===== src/rtl/vga_pkg.sv =====
// VGA timing package: raster parameter record, derived totals and the
// 640x480 @ 60 Hz default mode. The checker helper is only referenced
// when VGA_TEST_PATTERN_EN is defined.
package vga_pkg;

    typedef struct packed {
        int h_visible;
        int h_front;
        int h_sync;
        int h_back;
        int v_visible;
        int v_front;
        int v_sync;
        int v_back;
        int pixel_x_bits;
        int pixel_y_bits;
    } vga_params_t;

    localparam vga_params_t VGA_640x480 = '{
        h_visible: 640, h_front: 16, h_sync: 96, h_back: 48,
        v_visible: 480, v_front: 10, v_sync: 2,  v_back: 33,
        pixel_x_bits: 10, pixel_y_bits: 10
    };

    function automatic int h_total(vga_params_t p);
        return p.h_visible + p.h_front + p.h_sync + p.h_back;
    endfunction

    function automatic int v_total(vga_params_t p);
        return p.v_visible + p.v_front + p.v_sync + p.v_back;
    endfunction

    // 16-pixel checkerboard cell colour for raster position (x, y)
    function automatic logic checker_bit(logic [31:0] x, logic [31:0] y);
        return x[4] ^ y[4];
    endfunction

endpackage


===== src/rtl/vga_timing_gen_if.sv =====
// Display-path bundle between the timing generator (master) and the
// game decoder / VGA connector side (slave).
interface vga_timing_gen_if #(
    parameter int X_BITS = 10,
    parameter int Y_BITS = 10
);
    logic [X_BITS-1:0] pixel_x_target_next;
    logic [Y_BITS-1:0] pixel_y_target_next;
    logic              pixel_value_next;
    logic              h_sync;
    logic              v_sync;
    logic              vga_pixel;
    logic              frame_start;

    modport master (
        output pixel_x_target_next, pixel_y_target_next,
        output h_sync, v_sync, vga_pixel, frame_start,
        input  pixel_value_next
    );

    modport slave (
        input  pixel_x_target_next, pixel_y_target_next,
        input  h_sync, v_sync, vga_pixel, frame_start,
        output pixel_value_next
    );
endinterface


===== src/rtl/vga_axis_counter.sv =====
// One raster axis: counts 0..TOTAL-1 on enable and decodes the visible
// and sync regions from the current (pre-increment) count.
module vga_axis_counter #(
    parameter int CNT_W = 10,
    parameter int VIS   = 640,
    parameter int FP    = 16,
    parameter int SYNC  = 96,
    parameter int BACK  = 48
) (
    input  logic             clk,
    input  logic             reset,
    input  logic             enable,
    output logic [CNT_W-1:0] count,
    output logic             wrap,
    output logic             active_region,
    output logic             sync_region
);
    localparam int TOTAL = VIS + FP + SYNC + BACK;

    assign wrap          = (count == CNT_W'(TOTAL - 1));
    assign active_region = (count < CNT_W'(VIS));
    assign sync_region   = (count >= CNT_W'(VIS + FP)) && (count < CNT_W'(VIS + FP + SYNC));

    // Advance the axis position on each enable, wrapping at the last position
    always_ff @(posedge clk or negedge reset) begin
        if (!reset) begin
            count <= '0;
        end else if (enable) begin
            count <= wrap ? '0 : count + 1'b1;
        end
    end
endmodule


===== src/rtl/vga_timing_gen.sv =====
// VGA raster timing front end: pixel-clock divider, h/v counters, and the
// registered sync/pixel output stage (one pixel tick from coordinate to pin).
// Optional macro VGA_TEST_PATTERN_EN replaces the decoder pixel with a
// 16-pixel checkerboard.
module vga_timing_gen
    import vga_pkg::*;
#(
    parameter vga_params_t params  = VGA_640x480,
    parameter int          PIX_DIV = 2
) (
    input  logic              clk,
    input  logic              reset,
    vga_timing_gen_if.master  vga
);
    localparam int H_TOTAL = h_total(params);
    localparam int V_TOTAL = v_total(params);
    localparam int X_BITS  = params.pixel_x_bits;
    localparam int Y_BITS  = params.pixel_y_bits;

    if (X_BITS < $clog2(H_TOTAL)) begin : g_bad_x_bits
        $error("pixel_x_bits too narrow for the horizontal total");
    end
    if (Y_BITS < $clog2(V_TOTAL)) begin : g_bad_y_bits
        $error("pixel_y_bits too narrow for the vertical total");
    end
    if (PIX_DIV < 1) begin : g_bad_div
        $error("PIX_DIV must be at least 1");
    end

    logic              pix_tick;
    logic [X_BITS-1:0] h_cnt;
    logic [Y_BITS-1:0] v_cnt;
    logic              h_wrap, v_wrap;
    logic              h_active, v_active;
    logic              h_sync_region, v_sync_region;
    logic              pixel_src;
    logic              h_sync_q, v_sync_q, vga_pixel_q, frame_start_q;

    if (PIX_DIV == 1) begin : g_no_div
        assign pix_tick = 1'b1;
    end else begin : g_div
        localparam int DIV_W = $clog2(PIX_DIV);
        logic [DIV_W-1:0] div_cnt;

        assign pix_tick = (div_cnt == DIV_W'(PIX_DIV - 1));

        // Count system clocks within one pixel period
        always_ff @(posedge clk or negedge reset) begin
            if (!reset) begin
                div_cnt <= '0;
            end else begin
                div_cnt <= pix_tick ? '0 : div_cnt + 1'b1;
            end
        end
    end

    vga_axis_counter #(
        .CNT_W(X_BITS), .VIS(params.h_visible), .FP(params.h_front),
        .SYNC(params.h_sync), .BACK(params.h_back)
    ) u_h_axis (
        .clk          (clk),
        .reset        (reset),
        .enable       (pix_tick),
        .count        (h_cnt),
        .wrap         (h_wrap),
        .active_region(h_active),
        .sync_region  (h_sync_region)
    );

    vga_axis_counter #(
        .CNT_W(Y_BITS), .VIS(params.v_visible), .FP(params.v_front),
        .SYNC(params.v_sync), .BACK(params.v_back)
    ) u_v_axis (
        .clk          (clk),
        .reset        (reset),
        .enable       (pix_tick & h_wrap),
        .count        (v_cnt),
        .wrap         (v_wrap),
        .active_region(v_active),
        .sync_region  (v_sync_region)
    );

`ifdef VGA_TEST_PATTERN_EN
    assign pixel_src = checker_bit(32'(h_cnt), 32'(v_cnt));
`else
    assign pixel_src = vga.pixel_value_next;
`endif

    // Register sync and pixel from the pre-increment coordinate; blanking forces black
    always_ff @(posedge clk or negedge reset) begin
        if (!reset) begin
            h_sync_q    <= 1'b1;
            v_sync_q    <= 1'b1;
            vga_pixel_q <= 1'b0;
        end else if (pix_tick) begin
            h_sync_q    <= ~h_sync_region;
            v_sync_q    <= ~v_sync_region;
            vga_pixel_q <= h_active & v_active & pixel_src;
        end
    end

    // One-clock pulse after the tick on which both axes wrap back to (0,0)
    always_ff @(posedge clk or negedge reset) begin
        if (!reset) begin
            frame_start_q <= 1'b0;
        end else begin
            frame_start_q <= pix_tick & h_wrap & v_wrap;
        end
    end

    assign vga.pixel_x_target_next = h_cnt;
    assign vga.pixel_y_target_next = v_cnt;
    assign vga.h_sync              = h_sync_q;
    assign vga.v_sync              = v_sync_q;
    assign vga.vga_pixel           = vga_pixel_q;
    assign vga.frame_start         = frame_start_q;
endmodule


===== src/flat_wrapper.sv =====
// flat-port wrapper written by rule: the top's interface ports become plain ports
module vga_timing_gen_flat import vga_pkg::*;
#(
    parameter vga_params_t params  = VGA_640x480,
    parameter int          PIX_DIV = 2
)
  (clk, reset, vga_pixel_x_target_next, vga_pixel_y_target_next, vga_h_sync, vga_v_sync, vga_vga_pixel, vga_frame_start, vga_pixel_value_next);
  vga_timing_gen_if #(.X_BITS(5), .Y_BITS(5)) vga_i ();
  input  logic clk;
  input  logic reset;
  output wire logic [$bits(vga_i.pixel_x_target_next)-1:0] vga_pixel_x_target_next;
  output wire logic [$bits(vga_i.pixel_y_target_next)-1:0] vga_pixel_y_target_next;
  output wire logic [$bits(vga_i.h_sync)-1:0] vga_h_sync;
  output wire logic [$bits(vga_i.v_sync)-1:0] vga_v_sync;
  output wire logic [$bits(vga_i.vga_pixel)-1:0] vga_vga_pixel;
  output wire logic [$bits(vga_i.frame_start)-1:0] vga_frame_start;
  input wire logic [$bits(vga_i.pixel_value_next)-1:0] vga_pixel_value_next;
  assign vga_pixel_x_target_next = vga_i.pixel_x_target_next;
  assign vga_pixel_y_target_next = vga_i.pixel_y_target_next;
  assign vga_h_sync = vga_i.h_sync;
  assign vga_v_sync = vga_i.v_sync;
  assign vga_vga_pixel = vga_i.vga_pixel;
  assign vga_frame_start = vga_i.frame_start;
  assign vga_i.pixel_value_next = vga_pixel_value_next;
  vga_timing_gen #(.params(params), .PIX_DIV(PIX_DIV)) u_core (.clk(clk), .reset(reset), .vga(vga_i));
endmodule

===== config.mk =====
export PLATFORM = asap7
export DESIGN_NAME = vga_timing_gen_flat
export DESIGN_NICKNAME = d
export VERILOG_FILES = /design/src/rtl/vga_pkg.sv /design/src/rtl/vga_timing_gen_if.sv /design/src/rtl/vga_axis_counter.sv /design/src/rtl/vga_timing_gen.sv /design/src/flat_wrapper.sv
export SDC_FILE = /design/constraint.sdc
export NUM_CORES = 1
export LEC_CHECK = 0
export BUFFER_PORTS_ARGS = -buffer_cell BUFx2_ASAP7_75t_R
export CAP_MARGIN = 20
export CORE_AREA = 2 2 9.1 9.3
export CORNER = BC
export DETAILED_ROUTE_END_ITERATION = 8
export DIE_AREA = 0 0 11.1 11.3
export GPL_TIMING_DRIVEN = 0
export PLACE_DENSITY = 0.65
export SETUP_SLACK_MARGIN = 5.0
export SLEW_MARGIN = 20
export SYNTH_ARGS = -nofsm -noshare
export SYNTH_HDL_FRONTEND = slang
export SYNTH_HIERARCHICAL = 1
export SYNTH_MINIMUM_KEEP_SIZE = 0
export SYNTH_SLANG_ARGS = --single-unit

===== constraint.sdc =====
# times in ps, capacitances in fF
create_clock -name clk -period 701 [get_ports clk]
set_input_delay 105.15 -clock clk [delete_from_list [all_inputs] [get_ports clk]]
set_output_delay 105.15 -clock clk [all_outputs]
set_load 1 [all_outputs]

==> out/metrics.cfg, run 1 <==
[global_route]
globalRouteTotalUtil_pct = 3.06
grt.overflow.total = 0
largest_net_degree_at_the_start_of_global_routing = 26
grt_first_pass_wirelength_um = 508
via_count_of_the_first_global_routing_pass = 1161

[pwr]
p_int_w = 0.0000490
swShare_pct = 27.6
power.net_switching_w = 0.0000187
p_clk_share_pct = 46.8
cellPowerDensity_nw_per_um2 = 2890
total_power_w = 0.0000677
p_comb_share_pct = 4.5
share_seq_of_total_power_pct = 48.7
ir_drop_mv = 0.736
total_leakage_power_nw = 11.8

[place]
place.detailed.hpwl_um = 244
place.port_buffers = 16
placedCellCount = 220
placed_area_um2 = 22.9
post-place-ws_ps = 429
gp_congestion = 0.533

[yosys]
netlist_instances = 130
ys_warn_count = 35
synthesis.area_um2 = 19.3
avgSynthCellArea_um2 = 0.148

[routing]
m4RoutedLength_um = 19
number_of_remaining_drc_errors = 0
drt_pre_antenna_iters = 4
routed_wire_length_per_instance_um = 1.36
m3WireLength_um = 153
antenna_left = 0
iteration_0_drc_markers = 38
via_per_inst = 5.44
via_count = 1219
finalWirelength_um = 304
wirelength_m2_um = 124

[floorplan]
die-height_um = 11.3
floorplan_core_area_um2 = 49.3
die_area_um2 = 125
fp.dieW_um = 11.1
io_pins = 17
placement_rows = 26
initial_core_util_pct = 39.2

[clocking]
cts_max_path_buffers = 2
cts_tree = built
root_buffer = BUFx2_ASAP7_75t_R
clock_sink_count = 25
cts.repair.resized = 0
latest_clock_arrival_within_the_worst_skew_pair_ps = 37
number_of_hold_buffers_added_after_cts = 0
cts.clk_slew.worst_paths_ps = 31
cts_max_level = 1
post-cts-setup-buffers = 0
clock_buffer_count_from_cts = 3

[cells_and_area]
final_cell_area_um2 = 23.4
fin_cells = 224
area_growth_pct = 21.2
antenna_cells_inserted = 0
share_of_final_layout_standard_cells_stronger_than_drive_strength_1_pct = 32.6
final_net_count = 176

[worst_hold_path]
class_of_the_most_critical_hold_timing_path = flip-flop to flip-flop
whs_endpoint = u_core/g_div.div_cnt
hold_depth = 0
worst_hold_startpoint = u_core/g_div.div_cnt

[timing]
min_period_ps = 278
setup_viol = 0
fin_skew_ps = 4.14
slew_violations = 0
slew_limit_headroom_pct = 74.0
tightest_slew_ps = 83.1
finalHoldViolations = 0
tns_ps = 0
fmax_mhz = 3590
finalWorstSetupSlack_ps = 423
rsz0062_at_grt = no
final_min_period_over_clock_period_pct = 39.7

[critical_path]
worstSetupStartpointType = flip-flop
critPathCaptureType = flip-flop
required_ps = 725
critical_path.reg2reg.endpoint = u_core/u_v_axis/count[7]
cp_max_fo = 6
regToRegStartpoint = u_core/u_h_axis/count[5]
worstRegToRegCells = 9
critical_path_arrival_ps = 303
criticalPathCategory = flip-flop to flip-flop
setup_slack_reg_to_reg_ps = 423

[status]
result_of_the_run = finished clean

[job]
max_cap_viol_count = 0

## worst max path at each step
stage | from | endpoint | slack (ps) | cells after the start
after floorplan | u_core/u_h_axis/count[5] | u_core/u_v_axis/count[7] | 440 | 9
after global placement | u_core/u_h_axis/count[5] | u_core/u_v_axis/count[7] | 431 | 9
after detailed placement | u_core/u_h_axis/count[5] | u_core/u_v_axis/count[7] | 429 | 9
after CTS | u_core/u_h_axis/count[5] | u_core/u_v_axis/count[7] | 423 | 9
after global routing | u_core/u_h_axis/count[5] | u_core/u_v_axis/count[7] | 415 | 9
final | u_core/u_h_axis/count[5] | u_core/u_v_axis/count[7] | 423 | 9
## sequential cells by signal, indices dropped and copies added, names as in the netlist
name	flops
u_core/vga.v_sync	1
u_core/g_div.div_cnt	1
u_core/vga.frame_start	1
u_core/u_h_axis/count	10
u_core/vga.h_sync	1
u_core/u_v_axis/count	10
u_core/vga.vga_pixel	1
## critical path, cell delays in order, from the launching register on
cell,delay [ps]
DFFASRHQNx1_ASAP7_75t_R,58
NAND2x1_ASAP7_75t_R,10
OR5x2_ASAP7_75t_R,47
NOR2x1_ASAP7_75t_R,12
AND2x2_ASAP7_75t_R,16
BUFx2_ASAP7_75t_R,20
INVx1_ASAP7_75t_R,12
OR4x2_ASAP7_75t_R,41
OR3x1_ASAP7_75t_R,24
XNOR2x2_ASAP7_75t_R,21
## cell usage in the layout (no fill, tap or decap), drive strengths merged, types with 3 or more instances in the layout
cell type	n
AND2	5
AND4	4
AO21	4
BUF	23
DFFASRHQN	25
INV	27
NAND2	3
NOR2	6
OA21	4
OR2	5
OR3	8
OR4	6
TIEHI	25
XNOR2	12
## cell type report
class                           count  area, um2
Timing Repair Buffer               16       1.17
Fill cell                         260       25.9
Multi-Input combinational cell     72       8.12
Sequential cell                    25       9.48
Inverter                           27       1.27
Clock buffer                        4      0.452
Tap cell                           52       1.52
Buffer                              3      0.306
Tie cell                           25       1.09
## stage by stage
stage,utilization (%),hold WS (ps)
floorplan,-,40.5
finish,47.5,41.7
CTS,47.5,42.0
global route,47.5,43.2
detailed placement,46.6,42.3
global placement,46.6,42.4
## layer usage
metal	global-route usage, %	share of wire [%]	vias to the layer above
M5	0.839	1.6	0
M6	0	0	0
M7	0	0	-
M4	1.25	6.3	9
M2	6.60	41	691
M1	-	-	472
M3	6.14	50	47
## power by group through the flow
| stage | Sequential (W) | Combinational, W | Clock (W) |
|---|---|---|---|
| after floorplan | 0.0000341 | 0.00000155 | 0 |
| after global placement | 0.0000341 | 0.00000301 | 0 |
| after detailed placement | 0.0000341 | 0.00000305 | 0 |
| after CTS | 0.0000330 | 0.00000304 | 0.0000324 |
| after global routing | 0.0000330 | 0.00000332 | 0.0000337 |
| final | 0.0000330 | 0.00000304 | 0.0000317 |
Power figures use the tool's default switching activity.
==> run 2, diff against run 1 <==
clock period = 260 ps   (was 701 ps; I/O delays follow)
==> run 2 against run 1 <==
  * First-iteration DRC count fell by 39%
  * Cell count rose by 3.1%
  * Sequential share of layout area fell by 1.1 points
  * Routed wire length rose by 6.6%
  * Hold slack got worse by 33 ps
  * Critical path depth did not move
  * Maximum frequency rose by 12%
  * Clock power rose to 2.7 times the previous value
  * Global-route usage rose by 0.20 points
  * Critical endpoint unchanged
  * Highest routed layer unchanged
==> out/metrics.cfg, run 2 (synthesis gave the netlist of run 1 again) <==
[timing]
slew_violations = 0
finalWorstSetupSlack_ps = 11.9
tightest_slew_ps = 84.2
finalHoldViolations = 0
rsz0062_at_grt = no
setup_viol = 0
min_period_ps = 248
fin_skew_ps = 3.16
final_min_period_over_clock_period_pct = 95.4
slew_limit_headroom_pct = 73.7
fmax_mhz = 4030

[cells_and_area]
area_growth_pct = 24.7
most-common-layout-cells = DFFASRHQNx1_ASAP7_75t_R (25), TIEHIx1_ASAP7_75t_R (25), INVx1_ASAP7_75t_R (24)
antenna_cells_inserted = 0
share_of_final_layout_standard_cells_stronger_than_drive_strength_1_pct = 35.8
final_net_count = 183
reg_top3 = u_core/u_h_axis/count (10), u_core/u_v_axis/count (10)

[floorplan]
placement_rows = 26
die-height_um = 11.3
floorplan_core_area_um2 = 49.3
die_area_um2 = 125
initial_core_util_pct = 39.2
fp.dieW_um = 11.1
io_pins = 17

[global_route]
largest_net_degree_at_the_start_of_global_routing = 26
grt_first_pass_wirelength_um = 543
globalRouteTotalUtil_pct = 3.26
grt.overflow.total = 0
grt_util_m2_pct = 6.49
globalRoutem3Util_pct = 7.24
globalRoutem4Util_pct = 1.12
via_count_of_the_first_global_routing_pass = 1251
top_usage_layer = M3

[clocking]
cts_max_path_buffers = 2
latest_clock_arrival_within_the_worst_skew_pair_ps = 37
root_buffer = BUFx2_ASAP7_75t_R
cts_tree = built
clock_sink_count = 25
cts_max_level = 1
clock_buffer_count_from_cts = 3
cts.clk_slew.worst_paths_ps = 31
number_of_hold_buffers_added_after_cts = 0

[place]
post-place-ws_ps = -5.27
place.detailed.hpwl_um = 247
place.port_buffers = 16
gp_congestion = 0.535

[job]
max_cap_viol_count = 0

[pwr]
power.net_switching_w = 0.0000505
p_int_w = 0.000132
total_leakage_power_nw = 13.0
swShare_pct = 27.6
p_comb_share_pct = 4.5
total_power_w = 0.000183
share_seq_of_total_power_pct = 48.7
p_clk_share_pct = 46.9
cellPowerDensity_nw_per_um2 = 7590
ir_drop_mv = 2.07

[critical_path]
worstRegToRegCells = 9
criticalPathCategory = flip-flop to flip-flop
cp_max_fo = 6
critical_path.reg2reg.endpoint = u_core/u_v_axis/count[7]
regToRegStartpoint = u_core/u_h_axis/count[6]
worstSetupStartpointType = flip-flop
critical_path.startpoint = u_core/u_h_axis/count[6]
setup_slack_reg_to_reg_ps = 12
critical_path_arrival_ps = 273
required_ps = 285
critPathCaptureType = flip-flop

[status]
result_of_the_run = finished clean

[routing]
drt_pre_antenna_iters = 2
finalWirelength_um = 324
routed_wire_length_per_instance_um = 1.40
via_per_inst = 5.29
via_count = 1222
antenna_left = 0
iteration_0_drc_markers = 23
number_of_remaining_drc_errors = 0

[worst_hold_path]
class_of_the_most_critical_hold_timing_path = input pin to async pin

[run 2: cell count changes in the layout (fill, tap and decap cells not counted), sizes merged]
cell and change:
BUF +7
[run 2: area by class of cell]
type | instances | area [um2]
plain buffers | 3 | 0.350
multi-input cells | 72 | 8.12
inverters | 27 | 1.28
fillers | 267 | 25.2
flip-flops and latches | 25 | 9.48
repair buffers | 23 | 1.78
well taps | 52 | 1.52
clock buffers | 4 | 0.452
tie cells | 25 | 1.09
[run 2: power groups by stage]
stage	logic, W	registers (W)	clock network, W
global placement	0.00000804	0.0000919	0
CTS	0.00000819	0.0000889	0.0000876
global route	0.00000886	0.0000890	0.0000912
floorplan	0.00000416	0.0000919	0
finish	0.00000817	0.0000889	0.0000856
detailed placement	0.00000818	0.0000919	0
[run 2: worst max-delay path by stage]
| stage | endpoint | slack [ps] | cells after the start |
|---|---|---|---|
| after floorplan | u_core/u_v_axis/count[7] | 6 | 9 |
| after global placement | u_core/u_v_axis/count[7] | -3 | 9 |
| after detailed placement | u_core/u_v_axis/count[7] | -5 | 9 |
| after CTS | u_core/u_v_axis/count[7] | 10 | 9 |
| after global routing | u_core/u_v_axis/count[7] | 6 | 9 |
| final | u_core/u_v_axis/count[7] | 12 | 9 |
[run 2: repair_timing]
action / CTS / global route
endpoints found under the setup margin: 4 / 2
resized for setup: 0 / 1
pin swaps: 2 / 1
setup buffers: 6 / 1
[run 2: metrics by stage]
stage	cells	TNS, ps	hold WS, ps	instance area [um2]	util (%)
floorplan	152	0	13.2	20.3	-
global placement	220	-3.56	42.3	23.0	46.7
detailed placement	220	-8.52	42.6	23.0	46.7
CTS	230	0	10.8	24.0	48.6
global route	231	0	8.44	24.1	48.8
finish	231	0	8.69	24.1	48.8
[run 2: per-layer routing]
layer,wire length (um),share of wire (%),vias up
M5,8,2.5,0
M7,0,0,-
M2,124,38,672
M6,0,0,0
M1,-,-,487
M3,172,53,50
M4,20,6.2,13
[run 2: critical path, cell delays in order, from the launching register on]
cell and delay (ps):
DFFASRHQNx1_ASAP7_75t_R 49, NAND2x1_ASAP7_75t_R 10, OR5x2_ASAP7_75t_R 41, NOR2x1_ASAP7_75t_R 11
AND2x2_ASAP7_75t_R 17, BUFx4f_ASAP7_75t_R 16, INVx2_ASAP7_75t_R 7, OR4x2_ASAP7_75t_R 38
OR3x1_ASAP7_75t_R 24, XNOR2x2_ASAP7_75t_R 21
==> run 3, diff against run 2 <==
ABC_AREA = 1   (was default)
CORE_AREA = 2 2 9.7 9.9   (was 2 2 9.1 9.3)
DIE_AREA = 0 0 11.7 11.9   (was 0 0 11.1 11.3)
SLEW_MARGIN = 5   (was 20)
clock period = 295 ps   (was 260 ps; I/O delays follow)
==> run 3 against run 2 <==
  * Hold slack gained 5.1 ps
  * Power shrank 22%
  * Sequential cell count is the same
  * Highest routed layer unchanged
  * Sequential power shrank 12%
  * Global-route usage shrank 0.39 points
==> out/metrics.cfg, run 3 <==
[routing]
routed_wire_length_per_instance_um = 1.27
number_of_remaining_drc_errors = 0
via_per_inst = 4.95
m4RoutedLength_um = 12
drt_pre_antenna_iters = 2
wirelength_m2_um = 139
m3WireLength_um = 151
finalWirelength_um = 317
antenna_left = 0
via_count = 1232
iteration_0_drc_markers = 22

[timing]
fmax_mhz = 4180
tns_ps = 0
setup_viol = 0
slew_violations = 0
rsz0062_at_grt = no
finalHoldViolations = 0
slew_limit_headroom_pct = 73.7
fin_skew_ps = 3.75
tightest_slew_ps = 84.0
min_period_ps = 239
final_min_period_over_clock_period_pct = 81.1

[status]
result_of_the_run = finished clean

[critical_path]
worstRegToRegCells = 9
critical_path_arrival_ps = 263
criticalPathCategory = flip-flop to flip-flop
worstSetupStartpointType = flip-flop
crit_buf_inv = 1
crit_slowest_cell = DFFASRHQNx1_ASAP7_75t_R
critical_path_depth = 9
cp_slowest_stage_delay_ps = 61
cpMostUsedCell = AND2x2_ASAP7_75t_R
kind_of_cell_adding_the_most_delay_to_the_critical_path = simple AND/OR/NAND/NOR gates
critPathCaptureType = flip-flop
critical_path.cell_chain = AND2x2 -> AND3x1 -> AND4x2 -> AND2x2 -> BUFx6f -> NAND2x2 -> NOR2x1 -> AOI21x1 -> NOR3x1
required_ps = 319
cp_max_fo = 7

[global_route]
largest_net_degree_at_the_start_of_global_routing = 26
grt_first_pass_wirelength_um = 523
grt.overflow.total = 0
via_count_of_the_first_global_routing_pass = 1171
globalRouteTotalUtil_pct = 2.88

[cells_and_area]
final_cell_area_um2 = 26.9
area_growth_pct = 17.8
reg_top3 = u_core/u_h_axis/count (10), u_core/u_v_axis/count (10)
final_net_count = 197
share_of_final_layout_standard_cells_stronger_than_drive_strength_1_pct = 34.2
fin_cells = 249
antenna_cells_inserted = 0
finalCoreUtilization_pct = 46.7
most-common-layout-cells = DFFASRHQNx1_ASAP7_75t_R (25), TIEHIx1_ASAP7_75t_R (25), INVx1_ASAP7_75t_R (23)

[yosys]
netlist_instances = 151
ys_warn_count = 35
avgSynthCellArea_um2 = 0.151
synthesis.area_um2 = 22.8

[clocking]
cts_max_path_buffers = 2
cts_max_level = 1
number_of_hold_buffers_added_after_cts = 0
post-cts-setup-buffers = 0
root_buffer = BUFx2_ASAP7_75t_R
cts.repair.resized = 0
cts.clk_slew.worst_paths_ps = 32
latest_clock_arrival_within_the_worst_skew_pair_ps = 37
clock_buffer_count_from_cts = 3
clock_sink_count = 25
cts_tree = built

[pwr]
cellPowerDensity_nw_per_um2 = 5300
total_leakage_power_nw = 13.9
total_power_w = 0.000142
ir_drop_mv = 1.81

[floorplan]
floorplan_core_area_um2 = 57.6
die_area_um2 = 139
initial_core_util_pct = 39.6
fp.dieW_um = 11.7
die-height_um = 11.9
io_pins = 17
placement_rows = 28

[place]
place.detailed.hpwl_um = 254
place.port_buffers = 16
gp_congestion = 0.543
placed_area_um2 = 26.6
placedCellCount = 245

[worst_hold_path]
class_of_the_most_critical_hold_timing_path = input pin to async pin

[job]
max_cap_viol_count = 0

## run 3: cell type report
class | count | area, um2
buffer | 3 | 0.496
inverter | 31 | 1.68
tap | 56 | 1.63
timing repair buffer | 16 | 1.17
tie | 25 | 1.09
multi-input combinational | 89 | 11.0
clock buffer | 4 | 0.292
sequential | 25 | 9.48
fill | 323 | 30.7
## run 3: worst register-to-register path, stage delays in order, from the launching register on
cell and delay (ps):
DFFASRHQNx1_ASAP7_75t_R 61, AND2x2_ASAP7_75t_R 23, AND3x1_ASAP7_75t_R 26, AND4x2_ASAP7_75t_R 30
AND2x2_ASAP7_75t_R 17, BUFx6f_ASAP7_75t_R 15, NAND2x2_ASAP7_75t_R 12, NOR2x1_ASAP7_75t_R 18
AOI21x1_ASAP7_75t_R 13, NOR3x1_ASAP7_75t_R 11
## run 3: where the power goes
group / switching (W) / internal [W] / total (W) / leakage, nW
Clock: 0.0000386 / 0.0000183 / 0.0000569 / 0.174
Combinational: 0.00000612 / 0.000000929 / 0.00000706 / 11.0
Sequential: 0.0000000779 / 0.0000783 / 0.0000784 / 2.67
## run 3: path summary, 6_finish.rpt
path                                          start                       end  slack [ps]
setup / recovery           u_core/u_h_axis/count[6]  u_core/u_v_axis/count[9]          56
hold / removal                                reset  u_core/u_v_axis/count[2]          14
setup reg to reg           u_core/u_h_axis/count[6]  u_core/u_v_axis/count[9]          56
hold reg to reg                u_core/g_div.div_cnt      u_core/g_div.div_cnt          38
max in group asynchronous                     reset         u_core/vga.h_sync         238
min in group clk               vga_pixel_value_next      u_core/vga.vga_pixel          18
## run 3: per-stage QoR
stage / worst slack [ps] / hold slack [ps]
after floorplan: 73.5 / 18.5
final: 55.8 / 13.8
after CTS: 56.1 / 14.9
after detailed placement: 61.9 / 39.7
after global placement: 62.8 / 39.6
after global routing: 48.9 / 14.4
## run 3: metal layers
layer | vias to the layer above | global-route usage, % | share of wire, %
M1 | 502 | - | -
M2 | 697 | 6.51 | 44
M3 | 19 | 5.59 | 48
M4 | 14 | 0.603 | 3.8
M5 | 0 | 1.29 | 4.1
M6 | 0 | 0 | 0
M7 | - | 0 | 0
